`src/rtl/spline_trajectory_streamer.sv`:
```
// Captures the spline approximation vector on start and replays it one sample at a time,
// paced by a step divider, with index and signed first difference on a valid/ready port.
module spline_trajectory_streamer #(
    parameter int N     = 6,
    parameter int IDX_W = 6,
    parameter int DIV_W = 8
) (
    input  logic                    clock,
    input  logic                    reset,
    input  logic                    start,
    input  logic                    abort,
    input  logic [10*(N-1)*8-1:0]   approximation,
    input  logic [DIV_W-1:0]        step_div,
    input  logic                    out_ready,
    output logic                    out_valid,
    output logic [7:0]              out_sample,
    output logic [IDX_W-1:0]        out_index,
    output logic signed [8:0]       out_delta,
    output logic                    busy,
    output logic                    done
);

    localparam int unsigned TOTAL = 10 * (N - 1);
    localparam int unsigned VW    = TOTAL * 8;
    localparam logic [IDX_W-1:0] LAST_IDX = IDX_W'(TOTAL - 1);

    localparam logic [1:0] S_IDLE = 2'd0;
    localparam logic [1:0] S_PACE = 2'd1;
    localparam logic [1:0] S_SEND = 2'd2;
    localparam logic [1:0] S_DONE = 2'd3;

    logic [1:0]        state_q,  state_d;
    logic [VW-1:0]     shadow_q, shadow_d;
    logic [DIV_W-1:0]  div_q,    div_d;
    logic [DIV_W-1:0]  pace_q,   pace_d;
    logic [IDX_W-1:0]  index_q,  index_d;
    logic [7:0]        prev_q,   prev_d;
    logic [7:0]        sample_q, sample_d;
    logic signed [8:0] delta_q,  delta_d;
    logic [7:0]        cur_sample;

    always_comb begin
        cur_sample = '0;
        for (int unsigned k = 0; k < TOTAL; k++) begin
            if (index_q == IDX_W'(k)) begin
                cur_sample = shadow_q[k*8 +: 8];
            end
        end
    end

    always_comb begin
        state_d  = state_q;
        shadow_d = shadow_q;
        div_d    = div_q;
        pace_d   = pace_q;
        index_d  = index_q;
        prev_d   = prev_q;
        sample_d = sample_q;
        delta_d  = delta_q;
        case (state_q)
            S_IDLE: begin
                if (start) begin
                    shadow_d = approximation;
                    div_d    = step_div;
                    pace_d   = step_div;
                    index_d  = '0;
                    prev_d   = '0;
                    state_d  = S_PACE;
                end
            end
            S_PACE: begin
                if (abort) begin
                    state_d = S_IDLE;
                end else if (pace_q == '0) begin
                    // Output registers load on entry to SEND so they hold through any stall.
                    state_d  = S_SEND;
                    sample_d = cur_sample;
                    if (index_q == '0) begin
                        delta_d = '0;
                    end else begin
                        delta_d = {1'b0, cur_sample} - {1'b0, prev_q};
                    end
                end else begin
                    pace_d = pace_q - 1'b1;
                end
            end
            S_SEND: begin
                if (abort) begin
                    state_d = S_IDLE;
                end else if (out_ready) begin
                    prev_d = cur_sample;
                    if (index_q == LAST_IDX) begin
                        state_d = S_DONE;
                    end else begin
                        index_d = index_q + 1'b1;
                        pace_d  = div_q;
                        state_d = S_PACE;
                    end
                end
            end
            S_DONE: begin
                state_d = S_IDLE;
            end
            default: begin
                state_d = S_IDLE;
            end
        endcase
    end

    always_ff @(posedge clock) begin
        if (!reset) begin
            state_q  <= S_IDLE;
            shadow_q <= '0;
            div_q    <= '0;
            pace_q   <= '0;
            index_q  <= '0;
            prev_q   <= '0;
            sample_q <= '0;
            delta_q  <= '0;
        end else begin
            state_q  <= state_d;
            shadow_q <= shadow_d;
            div_q    <= div_d;
            pace_q   <= pace_d;
            index_q  <= index_d;
            prev_q   <= prev_d;
            sample_q <= sample_d;
            delta_q  <= delta_d;
        end
    end

    assign out_valid  = (state_q == S_SEND);
    assign out_sample = sample_q;
    assign out_index  = index_q;
    assign out_delta  = delta_q;
    assign busy       = (state_q != S_IDLE);
    assign done       = (state_q == S_DONE);

endmodule

```
`config.mk`:
```
export PLATFORM = asap7
export DESIGN_NAME = spline_trajectory_streamer
export DESIGN_NICKNAME = d
export VERILOG_FILES = /design/src/rtl/spline_trajectory_streamer.sv
export SDC_FILE = /design/constraint.sdc
export NUM_CORES = 1
export LEC_CHECK = 0
export ABC_AREA = 1
export BUFFER_PORTS_ARGS = -buffer_cell BUFx4_ASAP7_75t_R
export CELL_PAD_IN_SITES_DETAIL_PLACEMENT = 1
export CELL_PAD_IN_SITES_GLOBAL_PLACEMENT = 1
export CORE_MARGIN = 1
export CORE_UTILIZATION = 48
export CORNER = TC
export CTS_CLUSTER_DIAMETER = 40
export DETAILED_ROUTE_END_ITERATION = 12
export PLACE_DENSITY = 0.9
export SKIP_LAST_GASP = 1
export SYNTH_ARGS = -nofsm -noshare
export SYNTH_HDL_FRONTEND = slang
export SYNTH_SLANG_ARGS = --single-unit
```
`constraint.sdc`:
```
# times in ps, capacitances in fF
create_clock -name clock -period 1940 [get_ports clock]
set_input_delay 97 -clock clock [delete_from_list [all_inputs] [get_ports clock]]
set_output_delay 97 -clock clock [all_outputs]
set_load 5 [all_outputs]
```
* After elaboration in Yosys (flattened, before gate mapping)
Index checks and enable logic that the tools add are counted.
Widths: inputs -> output; s select.
** Word-level totals
- Bits in registers :: 449
- Latch bits :: 0
- Memory bits (writable) :: 0
- Bits in read-only memories :: 0
- Input bits :: 413
- Logic and storage cells :: 158
- Memories kept :: 0
** Cells by class
- $add $sub $neg :: 3
- Multiply operators :: 0
- Div/mod/pow operators :: 0
- Magnitude comparators :: 0
- Equal/unequal tests :: 60
- Shift operators :: 0
- Mux-type cells :: 74
- Bitwise logic cells :: 1
- Reduce and logical (&&, ||, !) cells :: 12
** Operators with widths (number)
- $mux 8 :: 59
- $eq 6x6->1 const B :: 18
- $eq 6x5->1 const B :: 16
- $eq 6x4->1 const B :: 8
- $eq 6x3->1 const B :: 4
- $mux 6 :: 4
- $pmux 8 s3 :: 1
- $pmux 8 s2 :: 1
- $eq 6x2->1 const B :: 2
- $mux 2 :: 6
- $ne 2x2->1 const B :: 6
- $pmux 6 s2 :: 1
- $mux 9 :: 1
- $sub 8x8->9 :: 1
- $logic_not 8->1 :: 1
- $pmux 2 s4 :: 1
- $sub 8x1->8 const B :: 1
- $reduce_and 7->1 :: 1
- $add 6x1->6 const B :: 1
- $eq 6x1->1 const B :: 1
- $logic_not 6->1 :: 1
- $ne 3x3->1 const B :: 2
- $reduce_and 3->1 :: 2
- $reduce_and 5->1 :: 1
- 8 further kinds :: 10

* Depth between registers and ports, before layout
Gate-level depths: netlist of the first run.
- Word-level depth :: 54
- Depth in mapped cells :: 33
- Mapped depth without buffers :: 31

* Worst setup path before layout of the first run
No wires, ideal clock.
- Kind :: reg2reg
- From :: reg index_q[2] (netlist: out_index[2])
- To :: reg delta_q[6] (netlist: out_delta[6])
- Arrival time :: 620.0 ps
- Data required time :: 1918.5 ps
- Slack :: 1298.5 ps
- Stages on the path, launching flop included :: 33
- Path buffers :: 1
- Period minus slack after synthesis :: 641.5 ps
- Path through :: DFFHQNx1 -> INVx4 -> NAND2x2 -> NOR2x1 -> BUFx2 -> NAND3x1 -> NAND2x1 -> NOR2x1 -> NAND2x1 -> NOR2x1 -> AOI21x1 -> OAI21x1 -> NAND3x1 -> AOI21x1 -> AOI21x1 -> OAI21x1 -> AOI21x1 -> OAI21x1 -> AOI21x1 -> NOR3x1 -> NAND3x1 -> OAI21x1 -> NAND3x1 -> INVx1 -> FAx1 -> INVx1 -> OAI21x1 -> MAJx2 -> NAND2x1 -> AOI21x1 -> OAI21x1 -> AO21x1 -> AOI21x1
** Between the ends
- Word-level cells in the longest chain between the ends :: 53
- Elaborated cells on any way between the ends :: 102
** RTL lines
- start: declaration :: RTL line 36 : logic [IDX_W-1:0] index_q, index_d;
- start signal: assignment :: RTL line 125 : index_q <= index_d;
- $logic_not 6->1 :: RTL line 45, 78
- $mux 8 (50 in a row) :: RTL line 45 : if (index_q == IDX_W'(k)) begin
- $sub 8x8->9 :: RTL line 81 : delta_d = {1'b0, cur_sample} - {1'b0, prev_q};
- $mux 9 (*) :: RTL line 78 : if (index_q == '0) begin
- end signal: assignment :: RTL line 128 : delta_q <= delta_d;
- end: declaration :: RTL line 39 : logic signed [8:0] delta_q, delta_d;
Mark *: on every way between the ends. The rest lies on a longest branch, timed or not.
A chain may end at the register's enable or synchronous reset.

* Worst setup path after layout of the first run
- From :: reg index_q[5] (netlist: out_index[5])
- To :: reg delta_q[6] (netlist: out_delta[6])
Same word-level chain as after synthesis.

==> results of run 1 <==
-- cells by family (layout without fill, tap and decap cells) --
| logic type | count (synthesis) | in the layout | synth area share [%] |
|---|---|---|---|
| adders and majority gates | 3 | 3 | 0.143 |
| and+or+nand+nor | 393 | 393 | 12.0 |
| AOI/OAI and AO/OA | 1153 | 1153 | 37.3 |
| DFF | 449 | 449 | 40.1 |
| xor gates and xnor gates | 6 | 6 | 0.295 |
| buffers and inverters | 626 | 954 | 10.1 |
-- synthesized netlist by cell type (29+ instances only) --
cell / instances
AO32x1: 32
OAI21x1: 29
BUFx2: 155
NAND2x1: 74
NAND3x1: 32
OA21x2: 793
AND2x2: 61
NOR2x1: 69
AND3x1: 85
DFFHQNx1: 449
AOI21x1: 129
AO21x1: 104
INVx1: 450
-- layout by cell type (no fill, tap or decap), drive strengths merged, types with 8 or more instances in the layout --
cell	netlist	routed
AND2	63	63
AND3	85	85
AO21	104	104
AO22	9	9
AO221	26	26
AO32	32	32
AOI21	129	129
AOI22	8	8
BUF	168	490
DFFHQN	449	449
INV	458	464
NAND2	86	86
NAND3	32	32
NOR2	82	82
OA21	793	793
OAI21	29	29
OR3	16	16
OR4	8	8
-- power breakdown --
part           leakage [nW]  internal, mW  switching (mW)
Combinational           247        0.0755          0.0660
Sequential              102         0.306          0.0102
Clock                  15.6         0.105          0.0999
-- worst max-delay path: cells and delay by family, from the launching register on --
kind | cells | cell delay, ps
adders and majority gates | 2 | 59
AOI/OAI and AO/OA | 14 | 223
and+or+nand+nor | 12 | 265
buffers and inverters | 3 | 110
DFF | 1 | 68
-- metal layers --
metal / routed length, µm / GRT usage [%] / vias up
M1: - / - / 9414
M2: 3420 / 32.3 / 14200
M3: 4860 / 30.4 / 1697
M4: 1190 / 4.45 / 317
M5: 375 / 3.36 / 0
M6: 0 / 0 / 0
M7: 0 / 0 / -
-- final cells by class --
| cell class | instances | area share (%) |
|---|---|---|
| Tap cell | 241 | 1.86 |
| Multi-Input combinational cell | 1555 | 42.9 |
| Clock inverter | 6 | 0.181 |
| Timing Repair Buffer | 454 | 12.6 |
| Sequential cell | 449 | 34.6 |
| Clock buffer | 36 | 2.51 |
| Inverter | 458 | 5.39 |
-- sequential cells by signal, indices dropped and copies added (netlist names) --
| name | count |
|---|---|
| prev_q | 8 |
| state_q | 2 |
| pace_q | 8 |
| out_delta | 9 |
| out_sample | 8 |
| shadow_q | 400 |
| out_index | 6 |
| div_q | 8 |
-- metrics by stage --
step	util, %	hold slack (ps)	total power, mW
2_1_floorplan	-	51.3	0.426
3_3_place_gp	54.4	52.9	0.461
4_1_cts	55.9	22.2	0.659
5_1_grt	56.1	17.9	0.674
3_5_place_dp	54.4	53.9	0.464
6_report	56.1	22.2	0.662
-- worst max path at each step --
stage	slack [ps]	to	cells after the start
final	1157	out_delta[6]$_SDFFE_PN0P_	31
after global routing	1124	out_delta[6]$_SDFFE_PN0P_	31
after CTS	1179	out_delta[6]$_SDFFE_PN0P_	29
after detailed placement	1192	out_delta[6]$_SDFFE_PN0P_	29
after global placement	1209	out_delta[6]$_SDFFE_PN0P_	31
after floorplan	1299	out_delta[6]$_SDFFE_PN0P_	32
==> run_results.csv, run 1 <==
group,metric,value,unit
layout,drive_gt1_share,47.5,%
placement,dp_cells,3154,
routing,vias,25600,
worst_setup_path,crit_required,2013,ps
worst_setup_path,worst-setup-path-type,"register to register",
grt,grt_pass1_wl,14300,µm
hold_path,hold_path_end,"shadow_q[283]$_SDFFE_PN0P_",
layout,num_antenna_cells,0,
worst_setup_path,cp_common_cell,"AOI21x1",
sta,tns,0,ps
power_and_ir_drop,powerDensity,1750,nW/µm²
clock_network,clock_path_buffers,3,
worst_setup_path,endpoint_kind,"register",
worst_setup_path,critPathLaunchType,"register",
yosys,synth_top_area_share,40.1,%
routing,drc,0,
clock_network,postCtsHoldBufs,0,
clock_network,root_buffer,"BUFx8",
worst_setup_path,r2r_cells,31,
sta,skew,14.6,ps
yosys,seq_area_frac_synth,40.1,%
power_and_ir_drop,ir_drop,0.000900,V
clock_network,cts_resized,0,
worst_setup_path,startpoint,"out_index[5]$_SDFFE_PN0P_",
hold_path,hold-path-cell-count,2,
floorplan,num_rows,96,
routing,wirelength,9850,µm
yosys,syn_avg_cell_area,0.124,µm²
sta,finalHoldViolCount,0,
floorplan,dieArea,788,µm²
worst_setup_path,crit_arrival,855,ps
yosys,synth.largest_area_cell,"DFFHQNx1",
grt,grt_use_total,14.5,%
clock_network,numCtsBuffers,25,
routing,vias_per_cell,8.00,
clock_network,clock_latency,103,ps
layout,syn2layout_area_growth,16.0,%
floorplan,die_h,28.1,µm
worst_setup_path,cp_max_fo,44,
yosys,synth_nets,3044,
grt,grt_pass1_vias,24000,
floorplan,die_w,28.1,µm
power_and_ir_drop,p_leak,365,nW
sta,fmax,1280,MHz
worst_setup_path,max_stage_delay,70,ps
sta,report.final.slew_viol_count,54,
hold_path,hp-class,"input pin to register",
layout,nets,3357,
clock_network,clk_pin_slew,24,ps
floorplan,core_area,675,µm²
outcome,violations,"max-slew violations",
worst_setup_path,crit_path_top_delay_cell,"INVx1",
floorplan,num_io_pins,439,
placement,dp_slack,1192,ps
sta,post-route-period-util,40.3,%
grt,grt_max_degree,202,
layout,fillers,4783,
placement,gp_congestion,0.604,
worst_setup_path,r2r-end,"out_delta[6]$_SDFFE_PN0P_",
routing,drt-pass1-iter-count,4,
clock_network,cts.sinks,449,
clock_network,cts_tree,"done",
yosys,synthDistinctLibCells,42,
layout,final_area,379,µm²
routing,drt-initial-drc-count,536,
hold_path,hp-start,"approximation[283]",
sta,finalSetupViolCount,0,
sta,setup_ws,1157,ps
yosys,yosysWarnings,1,
placement,io_buffer_count,438,
layout,multi_input_area,162,µm²
layout,register_area,131,µm²
yosys,ys_async_sr_fraction,0,%
routing,antenna_left,0,
sta,slew_headroom,-15.6,%
yosys,synth_top_flop_cell,"DFFHQNx1",
routing,routedWlPerCell,3.08,µm
yosys,synth_cells,2630,
outcome,status,"complete, but fails checks",
grt,grt_overflow_total,0,
floorplan,start_util,48.4,%
sta,tightestPinTransition,370,ps
job,maxCapViolCount,0,
sta,period_minus_slack,783,ps
placement,place_area,367,µm²
clock_network,postCtsSetupBuffers,0,
worst_setup_path,r2r_setup_slack,1157,ps
yosys,ys_ff_latch,449,
yosys,syn_area,326,µm²
worst_setup_path,r2r-start,"out_index[5]$_SDFFE_PN0P_",
layout,fin_cells,3199,
sta,rsz0062_at_grt,"no",
placement,hpwl,7510,µm
clock_network,htree_levels,1,
yosys,synthTopCellsByArea,"DFFHQNx1, OA21x2, INVx1",
No activity file was read; power rests on OpenSTA's default activity.
==> inputs of run 2 (changes only) <==
Settings changed: ABC_AREA 1 to 0, CORE_UTILIZATION 48 to 41, PLACE_DENSITY 0.9 to 0.82.
Clock period 1940 ps to 639 ps, I/O delays scaled along.
==> run 2 against run 1 <==
- the flow finishes with violations (max-slew violations, negative setup slack)
- setup slack got worse by 1200 ps
- sequential power grew to 3.5 times the previous value
- clock power rose to 3.3 times the previous value
- worst hold slack worse by 21 ps
- synthesized cell count down 17%
- cell count rose by 20%
- critical path type unchanged
- combinational power grew to 4.9 times the previous value
- via count up 19%
==> run_results.csv, run 2 <==
group,metric,value,unit
worst_setup_path,crit_required,725,ps
routing,drc,0,
placement,gp_congestion,0.626,
sta,tightestPinTransition,397,ps
floorplan,start_util,41.4,%
grt,globalRoutem2Util,33.0,%
grt,grt_overflow_total,0,
worst_setup_path,crit_arrival,745,ps
sta,skew,19.0,ps
layout,final_common_cell,"BUFx2",
yosys,synth_top_flop_cell,"DFFHQNx1",
sta,fmax,1520,MHz
yosys,synth_top_area_share,43.0,%
placement,io_buffer_count,438,
yosys,synthDistinctLibCells,40,
grt,grt_max_degree,160,
yosys,seq_area_frac_synth,43.0,%
clock_network,clock_latency,106,ps
routing,drt-pass1-iter-count,6,
yosys,synth_cells,2178,
yosys,ys_async_sr_fraction,0,%
worst_setup_path,startpoint,"out_index[4]$_SDFFE_PN0P_",
layout,num_antenna_cells,0,
floorplan,core_area,735,µm²
job,maxCapViolCount,0,
grt,top_usage_layer,"M3",
yosys,syn_area,304,µm²
clock_network,cts.sinks,449,
clock_network,cts_tree,"done",
floorplan,dieArea,856,µm²
sta,report.final.slew_viol_count,97,
placement,hpwl,7750,µm
placement,place_area,353,µm²
clock_network,htree_levels,1,
sta,finalSetupViolCount,5,
clock_network,numCtsBuffers,25,
layout,syn2layout_area_growth,43.8,%
yosys,synth_nets,2592,
worst_setup_path,worst-setup-path-type,"register to register",
layout,final_cell_mix,"BUFx2, OA211x2, DFFHQNx1",
yosys,yosysWarnings,1,
power_and_ir_drop,powerDensity,5650,nW/µm²
sta,post-route-period-util,103,%
sta,period_minus_slack,658,ps
routing,routedWlPerCell,3.41,µm
hold_path,hp-start,"approximation[195]",
yosys,ys_ff_latch,449,
layout,final_area,438,µm²
outcome,violations,"max-slew violations, negative setup slack",
sta,rsz0062_at_grt,"yes",
clock_network,clk_pin_slew,24,ps
yosys,synth.largest_area_cell,"DFFHQNx1",
yosys,synthTopCellsByArea,"DFFHQNx1, OA211x2, NAND2x1",
grt,gr-usage-m4,4.44,%
grt,grt_use_m3,33.8,%
yosys,post-synth-top-count-cell,"OA211x2",
floorplan,num_rows,100,
sta,whs,0.984,ps
power_and_ir_drop,p_leak,425,nW
routing,vias,30500,
layout,largest-register,"shadow_q",
hold_path,hp-class,"input pin to register",
routing,antenna_left,0,
routing,vias_per_cell,7.98,
routing,drt-initial-drc-count,1077,
grt,grt_pass1_wl,16500,µm
layout,drive_gt1_share,65.9,%
clock_network,root_buffer,"BUFx8",
layout,largest_register_ff_count,400,
floorplan,num_io_pins,439,
outcome,status,"complete, but fails checks",
worst_setup_path,critPathLaunchType,"register",
yosys,syn_avg_cell_area,0.140,µm²
grt,grt_use_total,15.7,%
floorplan,die_h,29.2,µm
routing,wirelength,13100,µm
layout,nets,3970,
power_and_ir_drop,ir_drop,0.00422,V
yosys,yosys-top-cells-count,"OA211x2, DFFHQNx1, NAND2x1, BUFx2, OA22x2",
worst_setup_path,r2r-start,"out_index[4]$_SDFFE_PN0P_",
floorplan,die_w,29.2,µm
sta,slew_headroom,-24.1,%
sta,finalHoldViolCount,0,
clock_network,clock_path_buffers,3,
sta,setup_ws,-19.2,ps
worst_setup_path,cp_max_fo,5,
grt,grt_pass1_vias,26000,
worst_setup_path,endpoint_kind,"register",
[run 2: power by group]
group | total [mW] | switching, mW | internal, mW
clock network | 0.676 | 0.325 | 0.351
logic | 0.689 | 0.304 | 0.384
registers | 1.11 | 0.103 | 1.00
[run 2: worst max-delay path, stage by stage (launching register included)]
cell      delay (ps)
DFFHQNx2          77
BUFx6f            28
OR2x2             24
OR3x1             41
OR2x2             34
OA21x2            26
OA211x2           37
OA211x2           39
OA21x2            26
OR3x1             27
AO221x1           30
AO21x1            25
AND3x2            24
FAx1              32
MAJx2             32
MAJx2             27
AOI21x1           10
MAJx2             28
AO21x1            22
MAJx2             25
AO32x1            30
[run 2: repair_timing]
action                     CTS  global route
setup buffers                8             3
setup endpoints to repair    2             5
pin swaps                   18            10
cloned                       1             0
hold buffers               568           419
hold endpoints to repair   410           213
gates resized for setup      7             2
[run 2: logic make-up after synthesis]
group	share of synthesized area (%)
AO/OA/AOI/OAI	30.0
AND/OR/NAND/NOR	20.3
flip-flops	43.0
buffers and inverters	5.69
XOR/XNOR	0.690
adder cells (fa/ha/maj)	0.326
[run 2: through the flow]
stage | TNS, ps | utilization, % | std cells | setup slack [ps] | power (mW)
finish | -50.5 | 59.6 | 3826 | -19.2 | 2.47
global route | -89.6 | 59.6 | 3826 | -30.0 | 2.51
CTS | -14.5 | 55.4 | 3404 | -10.7 | 2.37
detailed placement | -21.4 | 48.0 | 2781 | -10.8 | 1.65
global placement | -0.929 | 48.0 | 2781 | -0.929 | 1.64
floorplan | -2.96 | - | 2178 | -2.96 | 1.52
[run 2: cell type report]
| cell class | instances | area, µm² |
|---|---|---|
| clock buffer | 37 | 10.3 |
| inverter | 55 | 2.49 |
| multi-input combinational | 1478 | 157 |
| timing repair buffer | 1547 | 129 |
| tap | 251 | 7.32 |
| clock inverter | 9 | 1.56 |
| fill | 5350 | 297 |
| sequential | 449 | 131 |
[run 2: final timing paths]
path / to / slack [ps] / cells after the start
setup / recovery: out_delta[8]$_SDFFE_PN0P_ / -19 / 20
hold / removal: shadow_q[195]$_SDFFE_PN0P_ / 1 / 4
setup reg to reg: out_delta[8]$_SDFFE_PN0P_ / -19 / 20
hold reg to reg: out_delta[6]$_SDFFE_PN0P_ / 70 / 2
[run 2: layer usage]
| metal | up-vias | routed length [µm] |
|---|---|---|
| M4 | 528 | 1420 |
| M3 | 2610 | 6790 |
| M7 | - | 4 |
| M2 | 16600 | 4100 |
| M5 | 9 | 731 |
| M1 | 10800 | - |
| M6 | 5 | 2 |
==> inputs of run 3 (changes only) <==
Settings changed: CORE_UTILIZATION 41 to 48, PLACE_DENSITY 0.82 to 0.9.
Clock period 639 ps to 789 ps, I/O delays scaled along.
==> run 3 against run 2 <==
- setup slack improved by 36 ps
- sequential power is 19% lower
- global-route usage rose by 2.1 points
- power shrank 20%
- sequential share of layout area up 1.7 points
- count of clock-buffer cells in the layout rose by 1
- clock power is 21% lower
- wire length decreased by 0.94%
- the run ends with max-slew violations unresolved
- critical path type unchanged
- sequential cell count unchanged
- largest cell class unchanged
==> run_results.csv, run 3 (same netlist as run 2, synthesis figures left out) <==
group,metric,value,unit
sta,fmax,1290,MHz
clock_network,cts_tree,"done",
clock_network,cts.sinks,449,
routing,vias_per_cell,8.43,
worst_setup_path,r2r_setup_slack,17,ps
outcome,violations,"max-slew violations",
grt,grt_pass1_vias,25500,
layout,largest_register_ff_count,400,
routing,routedWlPerCell,3.66,µm
grt,grt_overflow_total,0,
grt,grt_use_total,17.8,%
grt,grt_pass1_wl,16100,µm
job,maxCapViolCount,0,
sta,tightestPinTransition,426,ps
sta,tns,0,ps
worst_setup_path,crit_required,877,ps
sta,report.final.slew_viol_count,235,
routing,vias,29800,
layout,largest-register,"shadow_q",
floorplan,start_util,48.8,%
routing,drt-pass1-iter-count,5,
sta,rsz0062_at_grt,"no",
sta,finalSetupViolCount,0,
grt,grt_max_degree,198,
routing,drc,0,
floorplan,die_h,27.2,µm
routing,drt-initial-drc-count,1092,
floorplan,die_w,27.2,µm
floorplan,num_io_pins,439,
clock_network,root_buffer,"BUFx8",
layout,num_antenna_cells,0,
placement,hpwl,7270,µm
layout,nets,3695,
clock_network,clock_path_buffers,3,
layout,fillers,4627,
placement,io_buffer_count,438,
layout,final_common_cell,"BUFx2",
floorplan,dieArea,739,µm²
sta,period_minus_slack,772,ps
worst_setup_path,crit_arrival,860,ps
sta,skew,13.7,ps
worst_setup_path,cp_max_fo,16,
worst_setup_path,endpoint_kind,"register",
placement,gp_congestion,0.638,
layout,register_area,131,µm²
power_and_ir_drop,ir_drop,0.00201,V
layout,multi_input_area,156,µm²
placement,dp_cells,2670,
clock_network,numCtsBuffers,24,
hold_path,hp-class,"input pin to register",
sta,finalHoldViolCount,0,
routing,antenna_left,0,
routing,wirelength,12900,µm
clock_network,postCtsSetupBuffers,0,
layout,fin_cells,3530,
sta,slew_headroom,-33.1,%
clock_network,htree_levels,1,
clock_network,clk_pin_slew,19,ps
clock_network,clock_latency,102,ps
power_and_ir_drop,total_power,1.97,mW
power_and_ir_drop,powerDensity,4750,nW/µm²
power_and_ir_drop,p_leak,386,nW
sta,post-route-period-util,97.9,%
worst_setup_path,worst-setup-path-type,"register to register",
floorplan,core_area,624,µm²
floorplan,num_rows,92,
layout,syn2layout_area_growth,36.1,%
outcome,status,"complete, but fails checks",
worst_setup_path,critPathLaunchType,"register",
layout,final_cell_mix,"BUFx2, OA211x2, DFFHQNx1",
layout,drive_gt1_share,62.8,%
[run 3: changes by cell type in the layout (fill, tap and decap cells not counted), sizes merged]
| cell | delta |
|---|---|
| BUF | -272 |
| INV | -2 |
| CKINVDC | -1 |
| NAND2 | -1 |
[run 3: critical path, stage by stage, from the launching register on]
cell and delay [ps]:
DFFHQNx1 90, NAND2x1 70, OR3x1 85, OA22x2 45, AND4x1 20, OA211x2 35, OA211x2 34, OR4x1 45
AND4x1 21, OR5x1 41, AOI22x1 30, INVx3 16, FAx1 35, MAJx2 38, MAJx2 27, AOI21x1 11
MAJx2 31, AO21x1 24, MAJx2 27, AO32x1 30
[run 3: cell type report]
type | instances | share of cell area [%]
timing repair buffer | 1274 | 25.7
multi-input combinational | 1477 | 37.7
inverter | 55 | 0.598
clock buffer | 38 | 2.48
tap | 231 | 1.63
sequential | 449 | 31.6
clock inverter | 6 | 0.250
[run 3: where the power goes]
part	switching (mW)	total [mW]	internal [mW]
Combinational	0.237	0.526	0.289
Clock	0.259	0.537	0.279
Sequential	0.0898	0.903	0.813
[run 3: per-stage QoR]
stage	instance area (µm²)	utilization, %	hold WS (ps)	setup slack [ps]
floorplan	304	-	58.9	122
global placement	343	55.1	69.8	30.3
detailed placement	343	55.1	69.1	19.0
CTS	394	63.2	-21.2	14.2
global route	414	66.4	4.19	8.41
finish	414	66.4	5.70	16.7
[run 3: worst paths after layout]
check        cells past startpoint                   endpoint                      start
max                             19  out_delta[8]$_SDFFE_PN0P_  out_index[2]$_SDFFE_PN0P_
min                              4    state_q[1]$_SDFFE_PN0P_                      abort
max reg2reg                     19  out_delta[8]$_SDFFE_PN0P_  out_index[2]$_SDFFE_PN0P_
min reg2reg                      2  out_delta[6]$_SDFFE_PN0P_  out_delta[6]$_SDFFE_PN0P_
[run 3: routing by layer]
metal	routed length, µm	GRT usage, %
M7	23	0
M6	8	0
M5	816	5.57
M4	1710	5.67
M3	6590	38.1
M2	3780	37.0
[run 3: timing repair]
| action | CTS | global route |
|---|---|---|
| hold buffers | 544 | 272 |
| endpoints found under the setup margin | 0 | 1 |
| gates resized for setup | 0 | 1 |
| endpoints found under the hold margin | 408 | 136 |
